**config.mk**
```make
export PLATFORM = ihp-sg13g2
export DESIGN_NAME = perlane_scrambler
export DESIGN_NICKNAME = d
export VERILOG_FILES = /design/src/rtl/perlane_scrambler.sv
export SDC_FILE = /design/constraint.sdc
export NUM_CORES = 1
export LEC_CHECK = 0
export BUFFER_PORTS_ARGS = -buffer_cell sg13g2_buf_2
export CORE_MARGIN = 22
export CORE_UTILIZATION = 51
export CTS_BUF_LIST = sg13g2_buf_8
export CTS_CLUSTER_SIZE = 4
export DETAILED_ROUTE_END_ITERATION = 10
export PLACE_DENSITY = 0.9
export SYNTH_ARGS = -nofsm -noshare
export SYNTH_HDL_FRONTEND = slang
export SYNTH_SLANG_ARGS = --single-unit
```
**constraint.sdc**
```tcl
create_clock -name clk -period 1.45 [get_ports clk]
set_clock_uncertainty 0.15 [all_clocks]
set_input_delay 0.145 -clock clk [delete_from_list [all_inputs] [get_ports clk]]
set_output_delay 0.145 -clock clk [all_outputs]
set_load 0.02 [all_outputs]
```
**src/rtl/perlane_scrambler.sv**
```systemverilog
// Transmit-side per-lane scrambler: four independent 64-bit slices of G(x)=1+x^39+x^58,
// registered toward the lower layer, with saturating word/error statistics.
module perlane_scrambler #(
  parameter logic [57:0] SEED       = 58'h3FF_FFFF_FFFF_FFFF,
  parameter bit          SCR_BYPASS = 1'b0,
  parameter int          CNT_W      = 32
) (
  input  logic             clk,
  input  logic             reset_n,
  input  logic             in_enable,
  input  logic [255:0]     in_txdata,
  input  logic             in_txdata_valid,
  input  logic             in_txdata_error,
  output logic             out_idle,
  output logic [255:0]     out_txdata,
  output logic             out_txdata_valid,
  output logic             out_txdata_error,
  input  logic             in_idle,
  input  logic             in_cnt_clear,
  output logic [CNT_W-1:0] out_word_cnt,
  output logic [CNT_W-1:0] out_err_cnt
);

  localparam logic [CNT_W-1:0] CNT_MAX = {CNT_W{1'b1}};
  localparam logic [CNT_W-1:0] CNT_ONE = {{(CNT_W-1){1'b0}}, 1'b1};

  logic [3:0][57:0] state_r;
  logic [3:0][57:0] state_next_s;
  logic [255:0]     scr_s;
  logic [255:0]     data_next_s;
  logic [255:0]     txdata_r;
  logic             txvalid_r;
  logic             txerr_r;
  logic [CNT_W-1:0] word_cnt_r;
  logic [CNT_W-1:0] err_cnt_r;
  logic             acc_s;

  // Unrolled slice: e[57:0] is the previous 58 scrambled bits (oldest at 0), e[58+i] = s[i].
  function automatic logic [63:0] scramble64(input logic [57:0] st, input logic [63:0] d);
    logic [121:0] e;
    e = {64'd0, st};
    for (int i = 0; i < 64; i++) begin
      e[58+i] = d[i] ^ e[i+19] ^ e[i];
    end
    return e[121:58];
  endfunction

  assign acc_s    = in_enable & in_txdata_valid;
  assign out_idle = in_idle;

  // Scramble all slices and select the word and next state (frozen at SEED in bypass)
  always_comb begin
    scr_s        = 256'd0;
    data_next_s  = 256'd0;
    state_next_s = state_r;
    for (int k = 0; k < 4; k++) begin
      scr_s[64*k +: 64] = scramble64(state_r[k], in_txdata[64*k +: 64]);
    end
    if (SCR_BYPASS) begin
      data_next_s  = in_txdata;
      state_next_s = {4{SEED}};
    end else begin
      data_next_s = scr_s;
      for (int k = 0; k < 4; k++) begin
        state_next_s[k] = scr_s[64*k+6 +: 58];
      end
    end
  end

  // Output register and slice-state update on accepted words
  always_ff @(posedge clk) begin
    if (!reset_n) begin
      state_r   <= {4{SEED}};
      txdata_r  <= 256'd0;
      txvalid_r <= 1'b0;
      txerr_r   <= 1'b0;
    end else if (acc_s) begin
      state_r   <= state_next_s;
      txdata_r  <= data_next_s;
      txvalid_r <= 1'b1;
      txerr_r   <= in_txdata_error;
    end else begin
      txvalid_r <= 1'b0;
      txerr_r   <= 1'b0;
    end
  end

  // Saturating statistics; a clear wins over a same-cycle increment
  always_ff @(posedge clk) begin
    if (!reset_n) begin
      word_cnt_r <= {CNT_W{1'b0}};
      err_cnt_r  <= {CNT_W{1'b0}};
    end else if (in_cnt_clear) begin
      word_cnt_r <= {CNT_W{1'b0}};
      err_cnt_r  <= {CNT_W{1'b0}};
    end else begin
      if (acc_s && (word_cnt_r != CNT_MAX)) begin
        word_cnt_r <= word_cnt_r + CNT_ONE;
      end else begin
        word_cnt_r <= word_cnt_r;
      end
      if (acc_s && in_txdata_error && (err_cnt_r != CNT_MAX)) begin
        err_cnt_r <= err_cnt_r + CNT_ONE;
      end else begin
        err_cnt_r <= err_cnt_r;
      end
    end
  end

  assign out_txdata       = txdata_r;
  assign out_txdata_valid = txvalid_r;
  assign out_txdata_error = txerr_r;
  assign out_word_cnt     = word_cnt_r;
  assign out_err_cnt      = err_cnt_r;

endmodule

```
==> results of run 1 <==
-- area by class of cell --
cell class / instances / area share [%]
clock buffers: 199 / 6.687
repair buffers: 1259 / 18.71
clock inverters: 3 / 0.02585
tie cells: 554 / 5.728
multi-input cells: 2075 / 29.97
flip-flops and latches: 554 / 38.72
diodes: 1 / 0.007755
inverters: 19 / 0.1473
-- final timing paths --
kind / from / endpoint / slack (ps) / cells after the start
setup / recovery: out_word_cnt[2]$_SDFFE_PP0P_ / out_word_cnt[23]$_SDFFE_PP0P_ / -170 / 7
hold / removal: in_txdata[85] / state_r[73]$_SDFFE_PN1P_ / 50 / 5
setup reg to reg: out_word_cnt[2]$_SDFFE_PP0P_ / out_word_cnt[23]$_SDFFE_PP0P_ / -170 / 7
hold reg to reg: out_txdata[95]$_SDFFE_PN0P_ / out_txdata[95]$_SDFFE_PN0P_ / 140 / 2
-- tightest hold or removal path, cell delays in order --
cell and delay (ps):
buf_2 60, xnor2_1 60, xnor2_1 130, nand2_1 130
nand2_1 70
-- placed cells by master (no fill, tap or decap), types with 4 or more instances in the layout --
cell / n
nor2_2: 5
nor2_1: 36
a21oi_2: 7
a21o_1: 4
buf_8: 234
xnor2_1: 493
dfrbpq_1: 532
inv_1: 21
buf_4: 12
nor3_1: 15
o21ai_1: 35
buf_1: 325
nand4_1: 21
nand2_2: 14
a21oi_1: 518
and3_1: 8
dfrbpq_2: 22
or3_1: 16
buf_2: 649
nor3_2: 15
or2_1: 29
tiehi: 554
and4_2: 6
nand2_1: 733
mux2_1: 33
nand3b_1: 6
nor4_1: 4
dlygate4sd3_1: 238
nor4_2: 9
and2_1: 19
and4_1: 13
nand3_1: 21
-- registers in the layout, indices dropped and copies added, names as in the netlist --
register and count:
state_r 232, out_txdata_valid 1, out_err_cnt 32, out_txdata_error 1, out_word_cnt 32, out_txdata 256
-- cell families (layout without fill, tap and decap cells) --
family / after synthesis / count (layout)
AOI/OAI and AO/OA: 566 / 566
other: 1 / 555
buffers and inverters: 233 / 1480
DFF: 554 / 554
and+or+nand+nor: 982 / 982
xor gates and xnor gates: 494 / 494
muxes: 33 / 33
-- power breakdown --
group	switching (mW)	internal, mW
registers	0.748	21.5
logic	3.58	2.34
clock network	5.88	10.1
-- per-stage QoR --
step	hold slack, ps	setup TNS (ps)	setup WS (ps)
2_1_floorplan	164.9	0	7.069
3_3_place_gp	132.9	-14.54	-6.180
5_1_grt	20.53	-5744	-210.8
3_5_place_dp	138.1	-485.6	-58.69
4_1_cts	1.458	0	5.117
6_report	54.57	-3412	-165.8
-- cell usage after synthesis --
master,number
xnor2_1,493
mux2_1,33
nor2_1,39
nor3_2,7
nor2_2,2
or2_1,29
a21o_1,4
nand3_1,21
nor3_1,23
buf_8,18
and2_1,21
buf_2,81
nor4_1,8
xor2_1,1
nor4_2,5
nand2_1,747
and4_1,19
or3_1,16
o21ai_1,35
tiehi,1
and3_1,9
a221oi_1,2
inv_1,19
a21oi_1,525
nand4_1,21
nand3b_1,6
buf_4,17
buf_1,98
nor2b_1,3
nand2b_1,4
or4_1,2
dfrbpq_1,554
-- layer usage --
metal / share of wire, % / GRT usage (%)
Metal5: 2.6 / 0.6529
Metal3: 41 / 28.46
Metal4: 16 / 4.014
Metal2: 40 / 41.00
-- what timing repair did --
item | in CTS | in global routing
gates resized for setup | 0 | 81
setup endpoints to repair | 9 | 78
pin swaps | 5 | 79
setup buffers | 6 | 69
hold buffers | 244 | 0
hold endpoints to repair | 459 | 0
==> run summary, run 1 <==
Outcome: complete, but fails checks
Violated checks: max-fanout violations, negative setup slack
Seq. cell area: 27,180 um2
CP Data Arrival Time: 1750 ps
Worst path max stage delay: 220 ps
1st-iter DRT viols: 4,383
Vias in the first global route: 28,825
All-layer global routing usage: 18.14%
Crit path capture type: register
Leak: 2359 nW
Total wire length: 200.6 mm
Metal2 WL: 80.05 mm
Area after DPL: 60,680 um2
Worst path cell trace: and4_1 -> nand4_1 -> buf_2 -> nor3_2 -> buf_1 -> a21oi_1 -> nor3_1
Setup-failing EPs final: 63
Post-synthesis cell type count: 32
Die width: 357.7 um
Max-fanout violation count: 1
XOR/XNOR share of the synthesized area: 14.29%
I/O Buffers: 583
ANT nets after route: 0
Area Growth Syn to Fin: 39.88%
Core area: 97,150 um2
Number of remaining DRC errors: 0
Area leader, netlist: dfrbpq_1
Fill cells: 3,629
Seq cells post-synth: 554
Mapped Area: 50,180 um2
Synth top area cells: dfrbpq_1 54%, xnor2_1 14%, nand2_1 11%
Final net count: 4,914
Max-slew violations: 0
Final hold vios: 0
Die Ht: 357.7 um
Slew @ Worst Pin: 299.5 ps
Delay-heaviest family, CP: simple AND/OR/NAND/NOR gates
Vias per cell: 6.793
Final worst slack: -165.8 ps
Share of layout cells above drive strength 1: 21.00%
Slowest CP cell: dfrbpq_2
Drt pass-1 iters: 7
Post-route minimum period: 1616 ps
Power per Cell Area: 628.4 nW/um2
Dpl hpwl: 116.9 mm
CTS Buf Count: 188
Worst vdd ir: 13.26 mV
Global-route wire length before repair: 255.6 mm
Required @ worst endpoint: 1580 ps
Total Power: 44.11 mW
Combinational family with the most area after synthesis: simple AND/OR/NAND/NOR gates
Post-synthesis sequential area ratio: 54.09%
DR WL Metal4: 32.45 mm
Non-Filler Instances: 4,664
Multi-input gate area: 21,040 um2
Avg WL per Cell: 43.01 um
Largest net degree at the start of global routing: 17
Crit Path Class: register to register
Max-slew headroom: 88.06%
Max capacitance violation total: 0
Area of the die: 127,900 um2
Critical Path Start Type: register
CTS root buf: buf_8
Yosys top cell area share: 54.09%
GPL Wtd Cong: 0.6660
Post-synthesis mux area share: 1.193%
Post-synthesis simple-gate area fraction: 15.70%
Clk Latency, worst-skew pair: 460 ps
Clk sinks: 554
Fin area: 70,190 um2
Grt total ovfl: 0
Via count: 31,684
Crit-path max FO: 5
Initial core utilization: 51.65%
Tapcells: 0
Clock transition at path regs: 40 ps
Final core occ: 72.25%
CTS tree: built
Compound-Gate Fraction of Synth Area: 10.28%
Routed wl Metal3: 82.91 mm
Mean Syn Cell Area: 17.53 um2
Worst Hold Class: input port to register
Tcrit/Tclk final: 111.4%
Worst Path Buf+Inv: 2
Post-Syn Instances: 2,863
Io pins: 586
Row cnt: 82
Syn. warnings: 1
RSZ-0062 raised after global routing: true
Inst Count DP: 4,148
CTS H-tree depth: 5
Clock buffer depth: 4
Initial antenna violation count: 1
Max Freq: 0.6189 GHz
Note: power is estimated with default switching activity, not from simulation.
==> inputs of run 2 (changes only) <==
- HOLD_SLACK_MARGIN: default -> 0.08
==> run 2 against run 1 <==
  * Non-clock buffer count grew 56
  * Power grew 0.40%
  * Critical path type unchanged
  * The flow still finishes with violations (max-fanout violations, negative setup slack)
  * Core utilization grew 0.84 points
  * First-iteration DRC count shrank 0.11%
  * Combinational power grew 2%
  * Count of clock-buffer cells in the layout is the same
  * Register-to-register slack lost 96 ps
==> run summary, run 2 (synthesis gave the netlist of run 1 again) <==
Outcome: complete, but fails checks (unchanged)
Violated checks: max-fanout violations, negative setup slack (unchanged)
Die Ht: 357.7 um (unchanged)
Vias in the first global route: 29,197 (was 28,825)
Crit Path Class: register to register (unchanged)
Final core occ: 73.08% (was 72.25%)
Inst Count DP: 4,148 (unchanged)
All-layer global routing usage: 18.63% (was 18.14%)
Final worst slack: -262.0 ps (was -165.8 ps)
CTS Buf Count: 188 (unchanged)
Most frequent cells in the layout: 729 x nand2_1, 652 x buf_2, 554 x tiehi (was 733 x nand2_1, 649 x buf_2, 554 x tiehi)
Final hold vios: 0 (unchanged)
Max FFs per register: 256 (unchanged)
Number of remaining DRC errors: 0 (unchanged)
Final net count: 4,970 (was 4,914)
Worst setup path end: out_err_cnt[24]$_SDFFE_PP0P_ (was out_word_cnt[23]$_SDFFE_PP0P_)
Clock buffer depth: 4 (unchanged)
Required @ worst endpoint: 1570 ps (was 1580 ps)
Clock transition at path regs: 40 ps (about the same)
Fin area: 71,000 um2 (was 70,190 um2)
Area Growth Syn to Fin: 41.51% (was 39.88%)
Inserted Diodes: 0 (was 1)
Vias per cell: 6.846 (was 6.793)
Row cnt: 82 (unchanged)
ANT nets after route: 0 (unchanged)
Hold Crit Start: in_enable (was in_txdata[85])
Die width: 357.7 um (unchanged)
Initial core utilization: 51.65% (unchanged)
Critical Path Start Type: register (unchanged)
CP Data Arrival Time: 1830 ps (was 1750 ps)
CTS tree: built (unchanged)
Setup TNS: -6477 ps (was -3412 ps)
CTS root buf: buf_8 (unchanged)
Reg2reg path depth: 7 (unchanged)
Area after DPL: 60,680 um2 (unchanged)
Total Power: 44.28 mW (was 44.11 mW)
Max-slew violations: 0 (unchanged)
Initial antenna violation count: 4 (was 1)
Crit path capture type: register (unchanged)
1st-iter DRT viols: 4,378 (was 4,383)
Max Freq: 0.5841 GHz (was 0.6189 GHz)
WHS: 126.5 ps (was 54.57 ps)
Drt pass-1 iters: 5 (was 7)
RSZ-0062 raised after global routing: true (unchanged)
Tcrit/Tclk final: 118.1% (was 111.4%)
Via count: 32,306 (was 31,684)
Non-Filler Instances: 4,719 (was 4,664)
Reg2reg end: out_err_cnt[24]$_SDFFE_PP0P_ (was out_word_cnt[23]$_SDFFE_PP0P_)
Clk Latency, worst-skew pair: 450 ps (was 460 ps)
GPL Wtd Cong: 0.6660 (unchanged)
R2R Setup Slk: -260 ps (was -170 ps)
Worst slack at placement: -58.69 ps (unchanged)
Total wire length: 205.4 mm (was 200.6 mm)
Avg WL per Cell: 43.52 um (was 43.01 um)
R2R Path Start: out_err_cnt[9]$_SDFFE_PP0P_ (was out_word_cnt[2]$_SDFFE_PP0P_)
Tapcells: 0 (unchanged)
Setup crit start: out_err_cnt[9]$_SDFFE_PP0P_ (was out_word_cnt[2]$_SDFFE_PP0P_)
Max capacitance violation total: 0 (unchanged)
Setup-failing EPs final: 72 (was 63)
Worst Hold Class: input port to register (unchanged)
Max-fanout violation count: 1 (unchanged)
Leak: 2331 nW (was 2359 nW)
Crit-path max FO: 5 (unchanged)
Grt total ovfl: 0 (unchanged)
Worst vdd ir: 17.02 mV (was 13.26 mV)
Power per Cell Area: 623.7 nW/um2 (was 628.4 nW/um2)
Post-route minimum period: 1712 ps (was 1616 ps)
Global-route wire length before repair: 261.8 mm (was 255.6 mm)
Max-slew headroom: 87.17% (was 88.06%)
Area of the die: 127,900 um2 (unchanged)
I/O Buffers: 583 (unchanged)
Slew @ Worst Pin: 321.6 ps (was 299.5 ps)
Io pins: 586 (unchanged)
Clk sinks: 554 (unchanged)
Leading cell type in the layout, fill and taps excluded: nand2_1 (unchanged)
CTS H-tree depth: 5 (unchanged)
Core area: 97,150 um2 (unchanged)
Largest net degree at the start of global routing: 17 (unchanged)
Share of layout cells above drive strength 1: 21.04% (was 21.00%)
Dpl hpwl: 116.9 mm (unchanged)
-- run 2: cell count changes in the layout (fill, tap and decap cells not counted), sizes merged --
cell / before / now
dlygate4sd3: 238 / 282
buf: 1220 / 1230
antennanp: 1 / 0
dlygate4sd2: 0 / 2
-- run 2: worst max-delay path, cell delays in order, from the launching register on --
cell      delay (ps)
dfrbpq_2         210
and4_2           230
nand4_1          190
buf_2            150
nor4_2           120
buf_2            160
nand3_1          110
a21oi_1          220
-- run 2: area by class of cell --
class,instances,area (um2)
Clock buffer,199,4694
Clock inverter,3,18.14
Fill cell,3546,26150
Inverter,19,103.4
Multi-Input combinational cell,2075,21050
Sequential cell,554,27200
Tie cell,554,4021
Timing Repair Buffer,1315,13930
-- run 2: how the worst min path moves through the flow --
stage | slack (ps) | cells after the start | endpoint
5_1_grt | 90 | 6 | out_txdata[109]$_SDFFE_PN0P_
6_report | 130 | 6 | out_txdata[109]$_SDFFE_PN0P_
3_3_place_gp | 130 | 2 | out_txdata[121]$_SDFFE_PN0P_
3_5_place_dp | 140 | 2 | out_txdata[95]$_SDFFE_PN0P_
4_1_cts | 90 | 6 | out_txdata[131]$_SDFFE_PN0P_
2_1_floorplan | 160 | 2 | state_r[0]$_SDFFE_PN1P_
-- run 2: timing repair --
item / 4_1_cts / 5_1_grt
endpoints found under the setup margin: 9 / 91
setup buffers: 6 / 79
hold buffers: 288 / 0
resized for setup: 0 / 93
cloned: 0 / 0
pin swaps: 5 / 94
hold endpoints to repair: 537 / 0
-- run 2: where the power goes --
| part | internal [mW] | switching, mW |
|---|---|---|
| Sequential | 21.5 | 0.744 |
| Clock | 10.1 | 5.93 |
| Combinational | 2.43 | 3.62 |
| Total | 34.0 | 10.3 |
-- run 2: layer usage --
metal / global-route usage, % / share of wire [%] / wire length [um]
Metal2: 42.39 / 40 / 81890
Metal3: 28.86 / 41 / 84010
Metal4: 4.494 / 17 / 34570
Metal5: 0.5303 / 2.4 / 4887
==> inputs of run 3 (changes only) <==
- CAP_MARGIN: default -> 10
- PLACE_DENSITY: 0.9 -> 0.79
==> run 3 against run 2 <==
  * The flow still finishes with violations (max-fanout violations, negative setup slack)
  * Fmax grew 14%
  * Worst setup slack improved by 210 ps
  * Clock power down 4%
  * Cell count down 0.93%
  * Critical endpoint is now out_err_cnt[30]$_SDFFE_PP0P_
==> run summary, run 3 (synthesis gave the netlist of run 1 again) <==
Outcome: complete, but fails checks (unchanged)
Violated checks: max-fanout violations, negative setup slack (unchanged)
Non-Filler Instances: 4,675 (was 4,719)
Grt total ovfl: 0 (unchanged)
Power per Cell Area: 611.9 nW/um2 (was 623.7 nW/um2)
All-layer global routing usage: 15.39% (was 18.63%)
Core area: 97,150 um2 (unchanged)
R2R Path Start: out_err_cnt[3]$_SDFFE_PP0P_ (was out_err_cnt[9]$_SDFFE_PP0P_)
ANT nets after route: 0 (unchanged)
Final core occ: 72.47% (was 73.08%)
Die width: 357.7 um (unchanged)
RSZ-0062 raised after global routing: true (unchanged)
Max FFs per register: 256 (unchanged)
Worst path cell trace: buf_1 -> and3_1 -> nand4_1 -> nor4_2 -> mux2_1 (was and4_2 -> nand4_1 -> buf_2 -> nor4_2 -> buf_2 -> nand3_1 -> a21oi_1)
Clk Latency, worst-skew pair: 450 ps (about the same)
Max-fanout violation count: 1 (unchanged)
Delay-heaviest family, CP: simple AND/OR/NAND/NOR gates (unchanged)
Post-route minimum period: 1505 ps (was 1712 ps)
Critical Path Start Type: register (unchanged)
Via count: 27,095 (was 32,306)
Critical Path Stages: 5 (was 7)
Setup-failing EPs final: 4 (was 72)
Leak: 2295 nW (was 2331 nW)
Required @ worst endpoint: 1620 ps (was 1570 ps)
Inst Count DP: 4,163 (was 4,148)
Hold Crit Start: in_txdata[84] (was in_enable)
DR WL Metal4: 11.17 mm (was 34.57 mm)
CP Data Arrival Time: 1670 ps (was 1830 ps)
Area of the die: 127,900 um2 (unchanged)
Worst path max stage delay: 260 ps (was 230 ps)
Routed wl Metal3: 73.05 mm (was 84.01 mm)
Tcrit/Tclk final: 103.8% (was 118.1%)
Final net count: 4,923 (was 4,970)
Avg WL per Cell: 33.58 um (was 43.52 um)
Total wire length: 157.0 mm (was 205.4 mm)
Metal2 WL: 72.19 mm (was 81.89 mm)
WHS: 111.7 ps (was 126.5 ps)
Crit Path Class: register to register (unchanged)
GPL Wtd Cong: 0.6668 (was 0.6660)
Leading cell type in the layout, fill and taps excluded: nand2_1 (unchanged)
Slowest CP cell: nor4_2 (was and4_2)
Drt pass-1 iters: 8 (was 5)
Worst Hold Depth: 6 (unchanged)
Max Freq: 0.6645 GHz (was 0.5841 GHz)
Number of remaining DRC errors: 0 (unchanged)
Area Growth Syn to Fin: 40.31% (was 41.51%)
Setup crit start: out_err_cnt[3]$_SDFFE_PP0P_ (was out_err_cnt[9]$_SDFFE_PP0P_)
Largest net degree at the start of global routing: 17 (unchanged)
Fill cells: 3,896 (was 3,546)
Inserted Diodes: 0 (unchanged)
CTS tree: built (unchanged)
Worst vdd ir: 30.52 mV (was 17.02 mV)
Worst Hold Class: input port to register (unchanged)
Crit-path max FO: 4 (was 5)
Share of layout cells above drive strength 1: 20.49% (was 21.04%)
Vias per cell: 5.796 (was 6.846)
Max-slew headroom: 85.26% (was 87.17%)
Row cnt: 82 (unchanged)
R2R Setup Slk: -50 ps (was -260 ps)
1st-iter DRT viols: 2,063 (was 4,378)
Crit path capture type: register (unchanged)
Max capacitance violation total: 0 (unchanged)
Slew @ Worst Pin: 369.6 ps (was 321.6 ps)
Fin area: 70,410 um2 (was 71,000 um2)
Io pins: 586 (unchanged)
Final hold vios: 0 (unchanged)
Die Ht: 357.7 um (unchanged)
Dpl hpwl: 110.7 mm (was 116.9 mm)
Clock transition at path regs: 30 ps (was 40 ps)
Total Power: 43.08 mW (was 44.28 mW)
Worst Path Buf+Inv: 1 (was 2)
Initial antenna violation count: 0 (was 4)
Clk sinks: 554 (unchanged)
CTS Buf Count: 188 (unchanged)
Tapcells: 0 (unchanged)
Final worst slack: -54.80 ps (was -262.0 ps)
Most frequent cells in the layout: 737 x nand2_1, 657 x buf_2, 554 x tiehi (was 729 x nand2_1, 652 x buf_2, 554 x tiehi)
Vias in the first global route: 27,109 (was 29,197)
Global-route wire length before repair: 221.0 mm (was 261.8 mm)
Initial core utilization: 51.65% (unchanged)
Clock buffer depth: 4 (unchanged)
Area after DPL: 60,750 um2 (was 60,680 um2)
Max-slew violations: 0 (unchanged)
I/O Buffers: 583 (unchanged)
Reg2reg path depth: 5 (was 7)
CTS root buf: buf_8 (unchanged)
CTS H-tree depth: 5 (unchanged)
[run 3: worst min-delay path, stage by stage]
cell and delay (ps):
buf_2 60, xnor2_1 100, xnor2_1 80, buf_2 120, nand2_1 80, a21oi_1 80
[run 3: area by class of cell]
class | instances | area [um2] | share of cell area (%)
clock buffers | 199 | 4694 | 6.667
clock inverters | 6 | 34.47 | 0.04896
inverters | 19 | 103.4 | 0.1469
multi-input cells | 2075 | 20940 | 29.74
flip-flops and latches | 554 | 27170 | 38.59
tie cells | 554 | 4021 | 5.711
repair buffers | 1268 | 13440 | 19.09
[run 3: path summary, 6_finish.rpt]
kind                                        to
hold reg to reg    out_txdata[79]$_SDFFE_PN0P_
setup reg to reg  out_err_cnt[30]$_SDFFE_PP0P_
hold / removal     out_txdata[84]$_SDFFE_PN0P_
setup / recovery  out_err_cnt[30]$_SDFFE_PP0P_
[run 3: where the power goes]
part	total (mW)	internal (mW)	switching, mW
registers	22.1	21.5	0.627
clock network	15.4	10.1	5.38
logic	5.51	2.40	3.11
[run 3: per-layer routing]
layer   GRT usage (%)  share of wire, %  vias to the layer above
Metal1              -                 -                    12913
Metal2          34.97                46                    12635
Metal3          25.94                47                     1483
Metal4          1.596               7.1                       64
Metal5        0.05863              0.38                        -
[run 3: stage by stage]
stage | setup WS, ps | TNS, ps
5_1_grt | -157.7 | -1165
6_report | -54.80 | -111.5
3_5_place_dp | -102.2 | -1249
2_1_floorplan | 7.069 | 0
4_1_cts | 6.881 | 0
3_3_place_gp | 35.01 | 0
[run 3: repair_timing]
item | 4_1_cts | 5_1_grt
hold buffers | 281 | 0
cloned | 0 | 0
setup buffers | 1 | 31
endpoints found under the hold margin | 541 | 0
resized for setup | 0 | 54
pin swaps | 1 | 57
endpoints found under the setup margin | 3 | 74
